$ cat config.mk
export PLATFORM = asap7
export DESIGN_NAME = sqrt_seq_ctrl_flat
export DESIGN_NICKNAME = d
export VERILOG_FILES = /design/src/rtl/sqrt_seq_ctrl_if.sv /design/src/rtl/sqrt_seq_ctrl.sv /design/src/flat_wrapper.sv
export SDC_FILE = /design/constraint.sdc
export NUM_CORES = 1
export LEC_CHECK = 0
export ABC_CLOCK_PERIOD_IN_PS = 160
export BUFFER_PORTS_ARGS = -buffer_cell BUFx2_ASAP7_75t_R
export CAP_MARGIN = 10
export CELL_PAD_IN_SITES_DETAIL_PLACEMENT = 1
export CELL_PAD_IN_SITES_GLOBAL_PLACEMENT = 2
export CORE_UTILIZATION = 32
export CORNER = BC
export DETAILED_ROUTE_END_ITERATION = 10
export PLACE_DENSITY = 0.78
export RECOVER_POWER = 100
export SLEW_MARGIN = 40
export SYNTH_ARGS = -nofsm -noshare
export SYNTH_HDL_FRONTEND = slang
export SYNTH_SLANG_ARGS = --single-unit
$ cat constraint.sdc
# times in ps, capacitances in fF
create_clock -name clk -period 160 [get_ports clk]
set_input_delay 32 -clock clk [delete_from_list [all_inputs] [get_ports clk]]
set_output_delay 32 -clock clk [all_outputs]
set_load 2 [all_outputs]
$ cat src/rtl/sqrt_seq_ctrl_if.sv
// Handshake and datapath-control bundle for the square-root sequencer.
// master: requester/datapath side (drives start, abort, rem_neg).
// slave:  the sequencer itself (drives strobes, status and iter_idx).
interface sqrt_seq_ctrl_if #(
  parameter int WIDTH = 8
);
  localparam int ITER = WIDTH / 2;
  localparam int CW   = (ITER > 1) ? $clog2(ITER) : 1;

  logic          start;
  logic          abort;
  logic          rem_neg;
  logic          busy;
  logic          done;
  logic          ld_en;
  logic          it_en;
  logic          sub_sel;
  logic          q_bit;
  logic          fix_en;
  logic [CW-1:0] iter_idx;

  modport master (
    output start, abort, rem_neg,
    input  busy, done, ld_en, it_en, sub_sel, q_bit, fix_en, iter_idx
  );

  modport slave (
    input  start, abort, rem_neg,
    output busy, done, ld_en, it_en, sub_sel, q_bit, fix_en, iter_idx
  );
endinterface

$ cat src/rtl/sqrt_seq_ctrl.sv
// Sequencing FSM for an iterative non-restoring square-root datapath.
// Produces load / iterate / fix enables, the add-sub select and the quotient
// bit, and a start/busy/done handshake. No arithmetic lives here.
// Every output except q_bit is a flop; each branch of the FSM sets the
// outputs that belong to the state it is moving into, so the strobes are
// aligned with the state register and glitch-free.
module sqrt_seq_ctrl #(
  parameter int WIDTH = 8
) (
  input  logic                   clk,
  input  logic                   rst_n,
  sqrt_seq_ctrl_if.slave         bus
);
  localparam int ITER = WIDTH / 2;
  localparam int CW   = (ITER > 1) ? $clog2(ITER) : 1;

  typedef enum logic [2:0] {
    S_IDLE = 3'd0,
    S_LOAD = 3'd1,
    S_ITER = 3'd2,
    S_FIX  = 3'd3,
    S_DONE = 3'd4
  } state_t;

  state_t        state_reg;
  logic          busy_reg;
  logic          done_reg;
  logic          ld_en_reg;
  logic          it_en_reg;
  logic          sub_sel_reg;
  logic          fix_en_reg;
  logic [CW-1:0] iter_idx_reg;

  // State and registered outputs. Outputs default to their idle/reset values
  // every edge; the branch taken overrides those belonging to the next state.
  always_ff @(posedge clk or negedge rst_n) begin
    if (!rst_n) begin
      state_reg    <= S_IDLE;
      busy_reg     <= 1'b0;
      done_reg     <= 1'b0;
      ld_en_reg    <= 1'b0;
      it_en_reg    <= 1'b0;
      sub_sel_reg  <= 1'b1;
      fix_en_reg   <= 1'b0;
      iter_idx_reg <= '0;
    end else begin
      busy_reg     <= 1'b0;
      done_reg     <= 1'b0;
      ld_en_reg    <= 1'b0;
      it_en_reg    <= 1'b0;
      sub_sel_reg  <= 1'b1;
      fix_en_reg   <= 1'b0;
      iter_idx_reg <= '0;
      state_reg    <= S_IDLE;

      case (state_reg)
        S_IDLE: begin
          // abort has priority over a simultaneous start
          if (bus.start && !bus.abort) begin
            state_reg <= S_LOAD;
            ld_en_reg <= 1'b1;
            busy_reg  <= 1'b1;
          end
        end

        S_LOAD: begin
          if (!bus.abort) begin
            state_reg    <= S_ITER;
            it_en_reg    <= 1'b1;
            busy_reg     <= 1'b1;
            iter_idx_reg <= CW'(ITER - 1);
            // first iteration always subtracts the trial value
            sub_sel_reg  <= 1'b1;
          end
        end

        S_ITER: begin
          if (!bus.abort) begin
            if (iter_idx_reg == '0) begin
              // a negative final remainder needs one restore step
              if (bus.rem_neg) begin
                state_reg   <= S_FIX;
                fix_en_reg  <= 1'b1;
                busy_reg    <= 1'b1;
                sub_sel_reg <= 1'b0;
              end else begin
                state_reg <= S_DONE;
                done_reg  <= 1'b1;
              end
            end else begin
              state_reg    <= S_ITER;
              it_en_reg    <= 1'b1;
              busy_reg     <= 1'b1;
              iter_idx_reg <= iter_idx_reg - CW'(1);
              // non-restoring: next op adds when remainder went negative
              sub_sel_reg  <= ~bus.rem_neg;
            end
          end
        end

        S_FIX: begin
          if (!bus.abort) begin
            state_reg <= S_DONE;
            done_reg  <= 1'b1;
          end
        end

        S_DONE: begin
          // abort and start are both ignored here; always return to idle
          state_reg <= S_IDLE;
        end

        default: begin
          // illegal encodings recover to idle with idle outputs
          state_reg <= S_IDLE;
        end
      endcase
    end
  end

  assign bus.busy     = busy_reg;
  assign bus.done     = done_reg;
  assign bus.ld_en    = ld_en_reg;
  assign bus.it_en    = it_en_reg;
  assign bus.sub_sel  = sub_sel_reg;
  assign bus.fix_en   = fix_en_reg;
  assign bus.iter_idx = iter_idx_reg;
  // the sole combinational path: quotient bit follows the remainder sign
  assign bus.q_bit    = it_en_reg & ~bus.rem_neg;

endmodule

$ cat src/flat_wrapper.sv
// flat-port wrapper written by rule: the top's interface ports become plain ports
module sqrt_seq_ctrl_flat 
#(
  parameter int WIDTH = 8
)
  (clk, rst_n, bus_start, bus_abort, bus_rem_neg, bus_busy, bus_done, bus_ld_en, bus_it_en, bus_sub_sel, bus_q_bit, bus_fix_en, bus_iter_idx);
  sqrt_seq_ctrl_if #(.WIDTH(WIDTH)) bus_i ();
  input  logic clk;
  input  logic rst_n;
  input wire logic [$bits(bus_i.start)-1:0] bus_start;
  input wire logic [$bits(bus_i.abort)-1:0] bus_abort;
  input wire logic [$bits(bus_i.rem_neg)-1:0] bus_rem_neg;
  output wire logic [$bits(bus_i.busy)-1:0] bus_busy;
  output wire logic [$bits(bus_i.done)-1:0] bus_done;
  output wire logic [$bits(bus_i.ld_en)-1:0] bus_ld_en;
  output wire logic [$bits(bus_i.it_en)-1:0] bus_it_en;
  output wire logic [$bits(bus_i.sub_sel)-1:0] bus_sub_sel;
  output wire logic [$bits(bus_i.q_bit)-1:0] bus_q_bit;
  output wire logic [$bits(bus_i.fix_en)-1:0] bus_fix_en;
  output wire logic [$bits(bus_i.iter_idx)-1:0] bus_iter_idx;
  assign bus_i.start = bus_start;
  assign bus_i.abort = bus_abort;
  assign bus_i.rem_neg = bus_rem_neg;
  assign bus_busy = bus_i.busy;
  assign bus_done = bus_i.done;
  assign bus_ld_en = bus_i.ld_en;
  assign bus_it_en = bus_i.it_en;
  assign bus_sub_sel = bus_i.sub_sel;
  assign bus_q_bit = bus_i.q_bit;
  assign bus_fix_en = bus_i.fix_en;
  assign bus_iter_idx = bus_i.iter_idx;
  sqrt_seq_ctrl #(.WIDTH(WIDTH)) u_core (.clk(clk), .rst_n(rst_n), .bus(bus_i));
endmodule
## Word level (Yosys, flattened, before mapping)

Cells that the tools add are included.

| cells by class | value |
|---|---|
| reductions and logical operators | 4 |
| bitwise logic cells | 2 |
| equal/unequal tests | 3 |
| $add $sub $neg | 1 |
| mux-type cells | 31 |

Operator list:

| kind | number |
|---|---|
| $mux W1 | 18 |
| $mux W3 | 4 |
| $pmux W3 S4 | 1 |
| $mux W2 | 4 |
| $eq A3 B2 Y1 const B | 2 |
| $pmux W1 S2 | 2 |
| $pmux W2 S2 | 1 |
| $eq A3 B1 Y1 const B | 1 |
| $logic_not A3 Y1 | 1 |
| $pmux W1 S3 | 1 |
| $logic_not A2 Y1 | 1 |
| $sub A2 B1 Y2 const B | 1 |
| $and A1 B1 Y1 | 1 |
| $logic_and A1 B1 Y1 | 1 |
| $logic_not A1 Y1 | 1 |
| $not A1 Y1 | 1 |

| word-level totals | value |
|---|---|
| input bits | 5 |
| output and inout port bits | 9 |
| logic and storage cells | 49 |
| register bits after elaboration | 11 |

## Logic depth before layout (Yosys ltp)

Gate-level depths: netlist (run 1).

| logic depth | value |
|---|---|
| depth after elaboration | 4 |
| mapped depth | 4 |
| gate-level depth less buffers | 3 |

## Worst setup path before layout (run 1)

Ideal clock, no wire load.

| path | value |
|---|---|
| kind | reg2reg |
| start point | register u_core.state_reg[1] |
| end point | register u_core.fix_en_reg, in the netlist u_core.bus.fix_en |
| setup slack | 35.7 ps |
| clock period less this slack | 124.3 ps |
| stages on the path, launching flop included | 4 |
| library setup time | 14.9 ps |
| path buffers | 0 |
| data required time | 145.1 ps |
| data arrival time | 109.4 ps |
| cell sequence | DFFASRHQNx1 -> INVx2 -> AND3x1 -> AND4x2 |

| on the way | value |
|---|---|
| longest elaborated chain between the ends | 2 |

Ends and longest elaborated chain:

| item | RTL line | RTL |
|---|---|---|
| start: declaration | sqrt_seq_ctrl.sv:25 | `state_t state_reg;` |
| start signal: assignment | sqrt_seq_ctrl.sv:38 | `state_reg <= S_IDLE;` |
| start signal: assignment | sqrt_seq_ctrl.sv:54 | `state_reg <= S_IDLE;` |
| start signal: assignment | sqrt_seq_ctrl.sv:60 | `state_reg <= S_LOAD;` |
| $eq A3 B2 Y1 | sqrt_seq_ctrl.sv:56 | `case (state_reg)` |
| $mux W1 | sqrt_seq_ctrl.sv:56 |  |
| end signal: assignment | sqrt_seq_ctrl.sv:44 | `fix_en_reg <= 1'b0;` |
| end signal: assignment | sqrt_seq_ctrl.sv:52 | `fix_en_reg <= 1'b0;` |
| end signal: assignment | sqrt_seq_ctrl.sv:83 | `fix_en_reg <= 1'b1;` |
| end: declaration | sqrt_seq_ctrl.sv:31 | `logic fix_en_reg;` |

No other way between the ends.

## Final worst setup path (run 1)

| path | value |
|---|---|
| start point | register u_core.iter_idx_reg[0], in the netlist u_core.bus.iter_idx[0] |
| end point | output bus_iter_idx[0] |

RTL lines:

| item | RTL line | RTL |
|---|---|---|
| start: declaration | sqrt_seq_ctrl.sv:32 | `logic [CW-1:0] iter_idx_reg;` |
| start signal: assignment | sqrt_seq_ctrl.sv:71 | `iter_idx_reg <= CW'(ITER - 1);` |
| start signal: assignment | sqrt_seq_ctrl.sv:94 | `iter_idx_reg <= iter_idx_reg - CW'(1);` |
| end: declaration | flat_wrapper.sv:20 | `output wire logic [$bits(bus_i.iter_idx)-1:0] bus_iter_idx;` |

No word-level cell between the ends.

==> summary.md, run 1 <==
| Metric | Value |
|---|---|
| Chip width | 6.61 um |
| RSZ-0062 raised after global routing | no |
| Setup Fix Bufs, Post-CTS | 0 |
| Post-route ant nets | 0 |
| Worst EP required | 128 ps |
| Hpwl dp | 91.3 um |
| Final hold vios | 0 |
| Share of cells above drive strength 1 | 0.457 |
| Synthesized flop and latch total | 10 |
| Mapped Cells | 45 |
| GR Layer Usage M3 | 0.0704 |
| FMAX | roughly 6800 MHz |
| Worst hold margin | 1.24 ps |
| Commonest cells after routing, fill and taps aside | BUFx2, DFFASRHQNx1, TIEHIx1, INVx1, OA21x2 |
| Top Usage Layer GRT | M2 |
| First-pass GRT wire length | 206 um |
| H-tree depth | 1 |
| Slew Limit Fails | 0 |
| Row count | 16 |
| Worst R2R End | u_core.bus.fix_en$_DFF_PN0_ |
| Clk Latency, worst-skew pair | 29 ps |
| Final GP Congestion | 0.465 |
| Worst Skew | 1.47 ps |
| Post-CTS Hold Buffers | 0 |
| Core area | 19.6 sq um |
| Sequential share of the synthesized area | 0.557 |
| Final period utilization | 0.921 |
| Largest net degree at the start of global routing | 11 |
| Drt pass-1 iters | 2 |
| Power Density | 21200 nW/um^2 |
| Clock root cell | BUFx2 |
| Reg2reg setup slack | about 21 ps |
| Slew margin rel. | 0.831 |
| Starting DRC count in detailed routing | 1 |
| Worst Setup Path Type | reg2out |
| Cell area after synthesis | between 6 and 7 sq um |
| Clk sinks | 10 |
| Setup TNS | 0 ps |
| Wire length per cell | 1.19 um |
| Peak VDD IR | between 0.003 and 0.004 V |
| Dpl cell area | 8.94 sq um |
| Die area | between 40 and 50 sq um |
| Final setup vio count | 0 |
| Vias | slightly below 500 |
| Leak | 4.04 nW |
| Critical path endpoint category | output port |
| Number of max-cap violations | 0 |
| Drt via density | approximately 4.7 |
| Reg2reg start | u_core.state_reg[1]$_DFF_PN0_ |
| Least-Margin Pin Slew | about 54 ps |
| Vias in the first global route | about 470 |
| CTS tree | built |
| FILL cells | 144 |
| Gr ovfl total | 0 |
| Initial core utilization | 0.347 |
| CTS resizes | 0 |
| Count of different cell masters after synthesis | 15 |
| CTS max path bufs | 2 |
| Clk pin slew, worst setup/hold paths | 15 ps |
| Most common cell after layout, fill and taps aside | BUFx2 |
| Final WL | 121 um |
| Outcome | finished clean |
| Net count, final | 76 |
| GRT M2 Usage | 0.0783 |
| CP Launch Type | flop |
| Ports | 14 |
| Worst reg2reg path depth | 3 |
| Die height | about 6.6 um |
| Synthesized area per cell | 0.151 sq um |
| P&R area growth vs syn | 36.0% |
| Post-route cell area | 9.26 sq um |
| Crit path DAT | 115 ps |
| Maximum fanout along the worst path | 5 |
| Final min period | 147 ps |
| CTS buffer count | 3 |
| Antenna diode count | 0 |
| Hold/Removal Path Class | in2async |
| Total GRT Usage | 0.0402 |
| Syn. warnings | 1 |
| I/O Buffers | 13 |
| Drt drc | 0 |
| M4 Track Usage GR | 0.0235 |
==> worst max-delay path, cell delays in order (launching register included) <==
cell and delay [ps]:
DFFASRHQNx1 54, INVx1 14, BUFx2 17
==> power by group <==
group / internal [W] / switching [W] / total, W
sequential: 0.0000688 / 0.00000577 / 0.0000746
clock: 0.0000530 / 0.0000339 / 0.0000869
combinational: 0.0000160 / 0.0000191 / 0.0000351
==> Yosys cell counts, drive strengths merged <==
| cell type | count | area [sq um] |
|---|---|---|
| AND2 | 2 | 0.175 |
| AND3 | 4 | 0.350 |
| AND4 | 4 | 0.452 |
| BUF | 1 | 0.146 |
| DFFASRHQN | 10 | 3.79 |
| INV | 10 | 0.481 |
| NAND2 | 2 | 0.175 |
| NOR2 | 2 | 0.233 |
| OA21 | 6 | 0.612 |
| OA211 | 2 | 0.233 |
| OAI21 | 1 | 0.117 |
| TIEHI | 1 | 0.0437 |
==> cell families (layout without fill, tap and decap cells) <==
kind of cell | count (synthesis) | in the layout | synth area share
and+or+nand+nor | 14 | 14 | 0.203
AOI/OAI and AO/OA | 9 | 9 | 0.141
DFF | 10 | 10 | 0.557
other | 1 | 10 | 0.00642
buffers and inverters | 11 | 27 | 0.0921
==> worst max-delay path by stage <==
| stage | start | endpoint | slack [ps] | cells past startpoint |
|---|---|---|---|---|
| finish | u_core.bus.iter_idx[0]$_DFF_PN0_ | bus_iter_idx[0] | 13 | 2 |
| global route | u_core.bus.iter_idx[0]$_DFF_PN0_ | bus_iter_idx[0] | 8 | 2 |
| CTS | u_core.bus.iter_idx[0]$_DFF_PN0_ | bus_iter_idx[0] | 12 | 2 |
| detailed placement | u_core.state_reg[1]$_DFF_PN0_ | u_core.bus.fix_en$_DFF_PN0_ | 31 | 3 |
| global placement | u_core.state_reg[1]$_DFF_PN0_ | u_core.bus.fix_en$_DFF_PN0_ | 30 | 3 |
| floorplan | u_core.state_reg[1]$_DFF_PN0_ | u_core.bus.fix_en$_DFF_PN0_ | 36 | 3 |
==> routing by layer <==
layer	up-vias	routed length (um)
M3	21	53
M5	0	5
M6	0	0
M2	269	49
M7	-	0
M4	8	12
M1	185	-
==> cell type report <==
cell class	instances	area (sq um)	area share
clock buffer	4	0.394	0.0425
inverter	10	0.467	0.0504
multi-input combinational	23	2.29	0.247
sequential	10	3.79	0.409
tap	32	0.933	0.101
tie	10	0.437	0.0472
timing repair buffer	13	0.948	0.102
==> metrics by stage <==
step	worst slack (ps)	std cells	total power, W	util
after detailed placement	31.2	98	0.000112	0.456
after global routing	7.78	102	0.000204	0.472
after global placement	29.8	98	0.000112	0.456
after floorplan	35.7	54	0.000102	-
final	12.7	102	0.000197	0.472
after CTS	12.0	102	0.000199	0.476
Power figures use the tool's default switching activity.
==> run 2: changes to the inputs <==
PLACE_DENSITY = 0.82   (was 0.78)
==> summary.md, run 2 (synthesis gave the netlist of run 1 again) <==
| Metric | Value |
|---|---|
| P&R area growth vs syn | 35.8% |
| Final hold vios | 0 |
| Die area | 43.7 sq um |
| Crit path DAT | between 100 and 150 ps |
| Reg2reg setup slack | 19 ps |
| CTS buffer count | 3 |
| Clk sinks | 10 |
| Ports | 14 |
| Final GP Congestion | 0.468 |
| Commonest cells after routing, fill and taps aside | BUFx2, DFFASRHQNx1, TIEHIx1, INVx1, OA21x2 |
| Gr ovfl total | 0 |
| Worst EP required | between 100 and 150 ps |
| Pre-CTS setup slack | 29.6 ps |
| Power Density | 21300 nW/um^2 |
| Initial core utilization | 0.347 |
| Total GRT Usage | 0.0437 |
| First-pass GRT wire length | 227 um |
| Post-route ant nets | 0 |
| Outcome | finished clean |
| Maximum fanout along the worst path | 5 |
| CP Launch Type | flop |
| Hpwl dp | between 90 and 100 um |
| Final setup vio count | 0 |
| Wire length per cell | roughly 1.3 um |
| Critical path endpoint category | output port |
| Core area | 19.6 sq um |
| Setup Fix Bufs, Post-CTS | 0 |
| RSZ-0062 raised after global routing | no |
| Antenna diode count | 0 |
| Final WL | about 130 um |
| Share of cells above drive strength 1 | 0.443 |
| Row count | 16 |
| H-tree depth | 1 |
| Die height | about 6.6 um |
| Peak VDD IR | 0.00413 V |
| Slew margin rel. | 0.829 |
| Final min period | 147 ps |
| Leak | between 4 and 5 nW |
| Drt drc | 0 |
| Clk Latency, worst-skew pair | around 29 ps |
| Chip width | 6.61 um |
| CTS max path bufs | 2 |
| Crit-path cells | INVx1, BUFx2 |
| Setup TNS | 0 ps |
| Hold/Removal Path Class | in2async |
| Largest net degree at the start of global routing | 11 |
| Vias | 486 |
| Starting DRC count in detailed routing | 0 |
| Critical Path Max Stage Delay | 54 ps |
| Final period utilization | 0.919 |
| Vias in the first global route | 488 |
| CTS tree | built |
| CTS resizes | 0 |
| Clk pin slew, worst setup/hold paths | 16 ps |
| Slew Limit Fails | 0 |
| I/O Buffers | 13 |
| FMAX | between 6000 and 7000 MHz |
| Net count, final | 76 |
| Buf+Inv Stages, Crit Path | 2 |
| Slowest cell on the critical path | DFFASRHQNx1 |
| Drt pass-1 iters | 1 |
| Number of max-cap violations | 0 |
| Post-CTS Hold Buffers | 0 |
| Worst Setup Path Type | reg2out |
| Setup WS post-layout | 12.9 ps |
| Drt via density | 4.76 |
| Least-Margin Pin Slew | 54.9 ps |
| Top Family by Delay on Critical Path | flip-flops |
| Most common cell after layout, fill and taps aside | BUFx2 |
| Worst Skew | 2.06 ps |
| Clock root cell | BUFx2 |
[run 2: changes by cell type in the layout (fill, tap and decap cells not counted)]
cell,delta
INVx1,+1
INVx2,-1
[run 2: metal layers]
metal | up-vias | wire length [um] | global-route usage
M7 | - | 0 | 0
M1 | 185 | - | -
M5 | 0 | 6 | 0.0261
M3 | 27 | 55 | 0.0763
M2 | 266 | 54 | 0.0924
M6 | 0 | 0 | 0
M4 | 8 | 15 | 0.0225
[run 2: final timing paths]
kind	cells after the start	start	end
max in group asynchronous	1	rst_n	u_core.bus.sub_sel$_DFF_PN1_
min reg2reg	1	u_core.bus.iter_idx[1]$_DFF_PN0_	u_core.bus.fix_en$_DFF_PN0_
max	2	u_core.bus.iter_idx[0]$_DFF_PN0_	bus_iter_idx[0]
min	1	rst_n	u_core.bus.busy$_DFF_PN0_
min in group clk	3	bus_rem_neg	u_core.bus.done$_DFF_PN0_
max reg2reg	3	u_core.state_reg[1]$_DFF_PN0_	u_core.bus.fix_en$_DFF_PN0_
[run 2: metrics by stage]
| step | util | cell area, sq um | cells | hold WS (ps) | power [W] |
|---|---|---|---|---|---|
| floorplan | - | 7.20 | 54 | 6.21 | 0.000102 |
| global placement | 0.456 | 8.94 | 98 | 36.9 | 0.000112 |
| detailed placement | 0.456 | 8.94 | 98 | 36.8 | 0.000113 |
| CTS | 0.476 | 9.33 | 102 | 1.49 | 0.000199 |
| global route | 0.472 | 9.24 | 102 | 0.702 | 0.000205 |
| finish | 0.472 | 9.24 | 102 | 0.894 | 0.000197 |
[run 2: area by class of cell]
cell class	count	area (sq um)
inverters	10	0.452
clock buffers	4	0.394
well taps	32	0.933
fillers	140	10.4
flip-flops and latches	10	3.79
repair buffers	13	0.948
multi-input cells	23	2.29
tie cells	10	0.437
[run 2: power breakdown]
group | leakage, nW | internal (W) | switching [W]
registers | 1.07 | 0.0000688 | 0.00000562
logic | 2.67 | 0.0000160 | 0.0000194
clock network | 0.283 | 0.0000530 | 0.0000339
==> run 3: changes to the inputs <==
PLACE_DENSITY = 0.8   (was 0.82)
==> summary.md, run 3 (synthesis gave the netlist of run 1 again) <==
| Metric | Value |
|---|---|
| Sw Pwr | 0.0000533 W |
| Chip width | 6.61 um |
| CTS tree | built |
| Wire length per cell | 1.16 um |
| M2 wire length | 45 um |
| Hold/Removal Path Class | in2async |
| DR WL M4 | 16 um |
| Post-route ant nets | 0 |
| Largest net degree at the start of global routing | 11 |
| Drt drc | 0 |
| Row count | 16 |
| Number of max-cap violations | 0 |
| First-pass GRT wire length | 199 um |
| Antenna diode count | 0 |
| Hpwl dp | 93.8 um |
| Share of cells above drive strength 1 | 0.449 |
| Seq pwr share | 0.456 |
| CP Launch Type | flop |
| Clock power frac | 0.329 |
| H-tree depth | 1 |
| Outcome | finished clean |
| Worst EP required | approximately 130 ps |
| Clk sinks | 10 |
| Slew margin rel. | 0.836 |
| CTS max path bufs | 2 |
| Worst Setup Path Type | reg2out |
| Vias | roughly 470 |
| Final WL | 117 um |
| RSZ-0062 raised after global routing | no |
| Initial core utilization | 0.347 |
| Util after Layout | 0.464 |
| Drt via density | 4.61 |
| Leak | slightly below 4 nW |
| Clock root cell | BUFx2 |
| Commonest cells after routing, fill and taps aside | BUFx2, DFFASRHQNx1, TIEHIx1, INVx1, OA21x2 |
| Cell Int Power | 0.000110 W |
| Post-route cell area | 9.08 sq um |
| Setup TNS | 0 ps |
| Total GRT Usage | 0.0383 |
| Core area | 19.6 sq um |
| Switching share of power | 0.326 |
| Die area | 43.7 sq um |
| CTS resizes | 0 |
| Maximum fanout along the worst path | 5 |
| Net count, final | 76 |
| Starting DRC count in detailed routing | 4 |
| FMAX | 6900 MHz |
| I/O Buffers | 13 |
| Post-CTS Hold Buffers | 0 |
| Worst Skew | between 1.5 and 2 ps |
| Drt pass-1 iters | 2 |
| Final hold vios | 0 |
| Final setup vio count | 0 |
| Final min period | 145 ps |
| Least-Margin Pin Slew | ~53 ps |
| Clk Latency, worst-skew pair | ~28 ps |
| Slew Limit Fails | 0 |
| Vias in the first global route | 471 |
| Setup Fix Bufs, Post-CTS | 0 |
| Ports | 14 |
| Clk pin slew, worst setup/hold paths | 13 ps |
| Wire length on M3 | 51 um |
| Peak VDD IR | 0.00493 V |
| Worst hold margin | 2.57 ps |
| CTS buffer count | 3 |
| Dpl cell area | between 8 and 9 sq um |
| Total power | 0.000163 W |
| P&R area growth vs syn | 33.4% |
| Critical path endpoint category | output port |
| Final period utilization | 0.906 |
| Power Density | approximately 18000 nW/um^2 |
| Die height | approximately 6.6 um |
| Gr ovfl total | 0 |
| Most common cell after layout, fill and taps aside | BUFx2 |
| Comb pwr share | 0.215 |
| Crit path DAT | approximately 110 ps |
| Final GP Congestion | 0.461 |
[run 3: power groups by stage]
stage          sequential, W  combinational (W)   clock, W
2_1_floorplan      0.0000742          0.0000279          0
3_3_place_gp       0.0000762          0.0000362          0
3_5_place_dp       0.0000763          0.0000361          0
4_1_cts            0.0000748          0.0000362  0.0000553
5_1_grt            0.0000750          0.0000374  0.0000586
6_report           0.0000745          0.0000352  0.0000538
[run 3: path summary, 6_finish.rpt]
kind	startpoint	endpoint	slack [ps]	cells past startpoint
max in group asynchronous	rst_n	u_core.bus.sub_sel$_DFF_PN1_	134	1
setup / recovery	u_core.bus.iter_idx[0]$_DFF_PN0_	bus_iter_idx[0]	15	2
hold reg to reg	u_core.bus.iter_idx[0]$_DFF_PN0_	u_core.bus.fix_en$_DFF_PN0_	51	1
hold / removal	rst_n	u_core.bus.ld_en$_DFF_PN0_	3	1
min in group clk	bus_rem_neg	u_core.bus.done$_DFF_PN0_	26	3
setup reg to reg	u_core.state_reg[1]$_DFF_PN0_	u_core.bus.fix_en$_DFF_PN0_	22	3
[run 3: layer usage]
layer  part of all wire  track usage  up-vias
M3                 0.44       0.0681       24
M1                    -            -      184
M2                 0.38       0.0703      250
M6                    0            0        0
M5                0.034       0.0241        0
M7                    0            0        -
M4                 0.14       0.0284        8
[run 3: layout make-up]
cell class                      instances  area (sq um)
Fill cell                             141          10.5
Tap cell                               32         0.933
Sequential cell                        10          3.79
Inverter                               10         0.467
Multi-Input combinational cell         23          2.29
Clock buffer                            3         0.219
Tie cell                               10         0.437
Timing Repair Buffer                   13         0.948
[run 3: critical path: stages (launching register included)]
cell	delay, ps
DFFASRHQNx1	52
INVx1	14
BUFx2	17
[run 3: through the flow]
stage | std cells | setup WS [ps]
detailed placement | 98 | 30.4
CTS | 101 | 14.2
finish | 101 | 15.1
floorplan | 54 | 35.7
global route | 101 | 8.23
global placement | 98 | 30.3
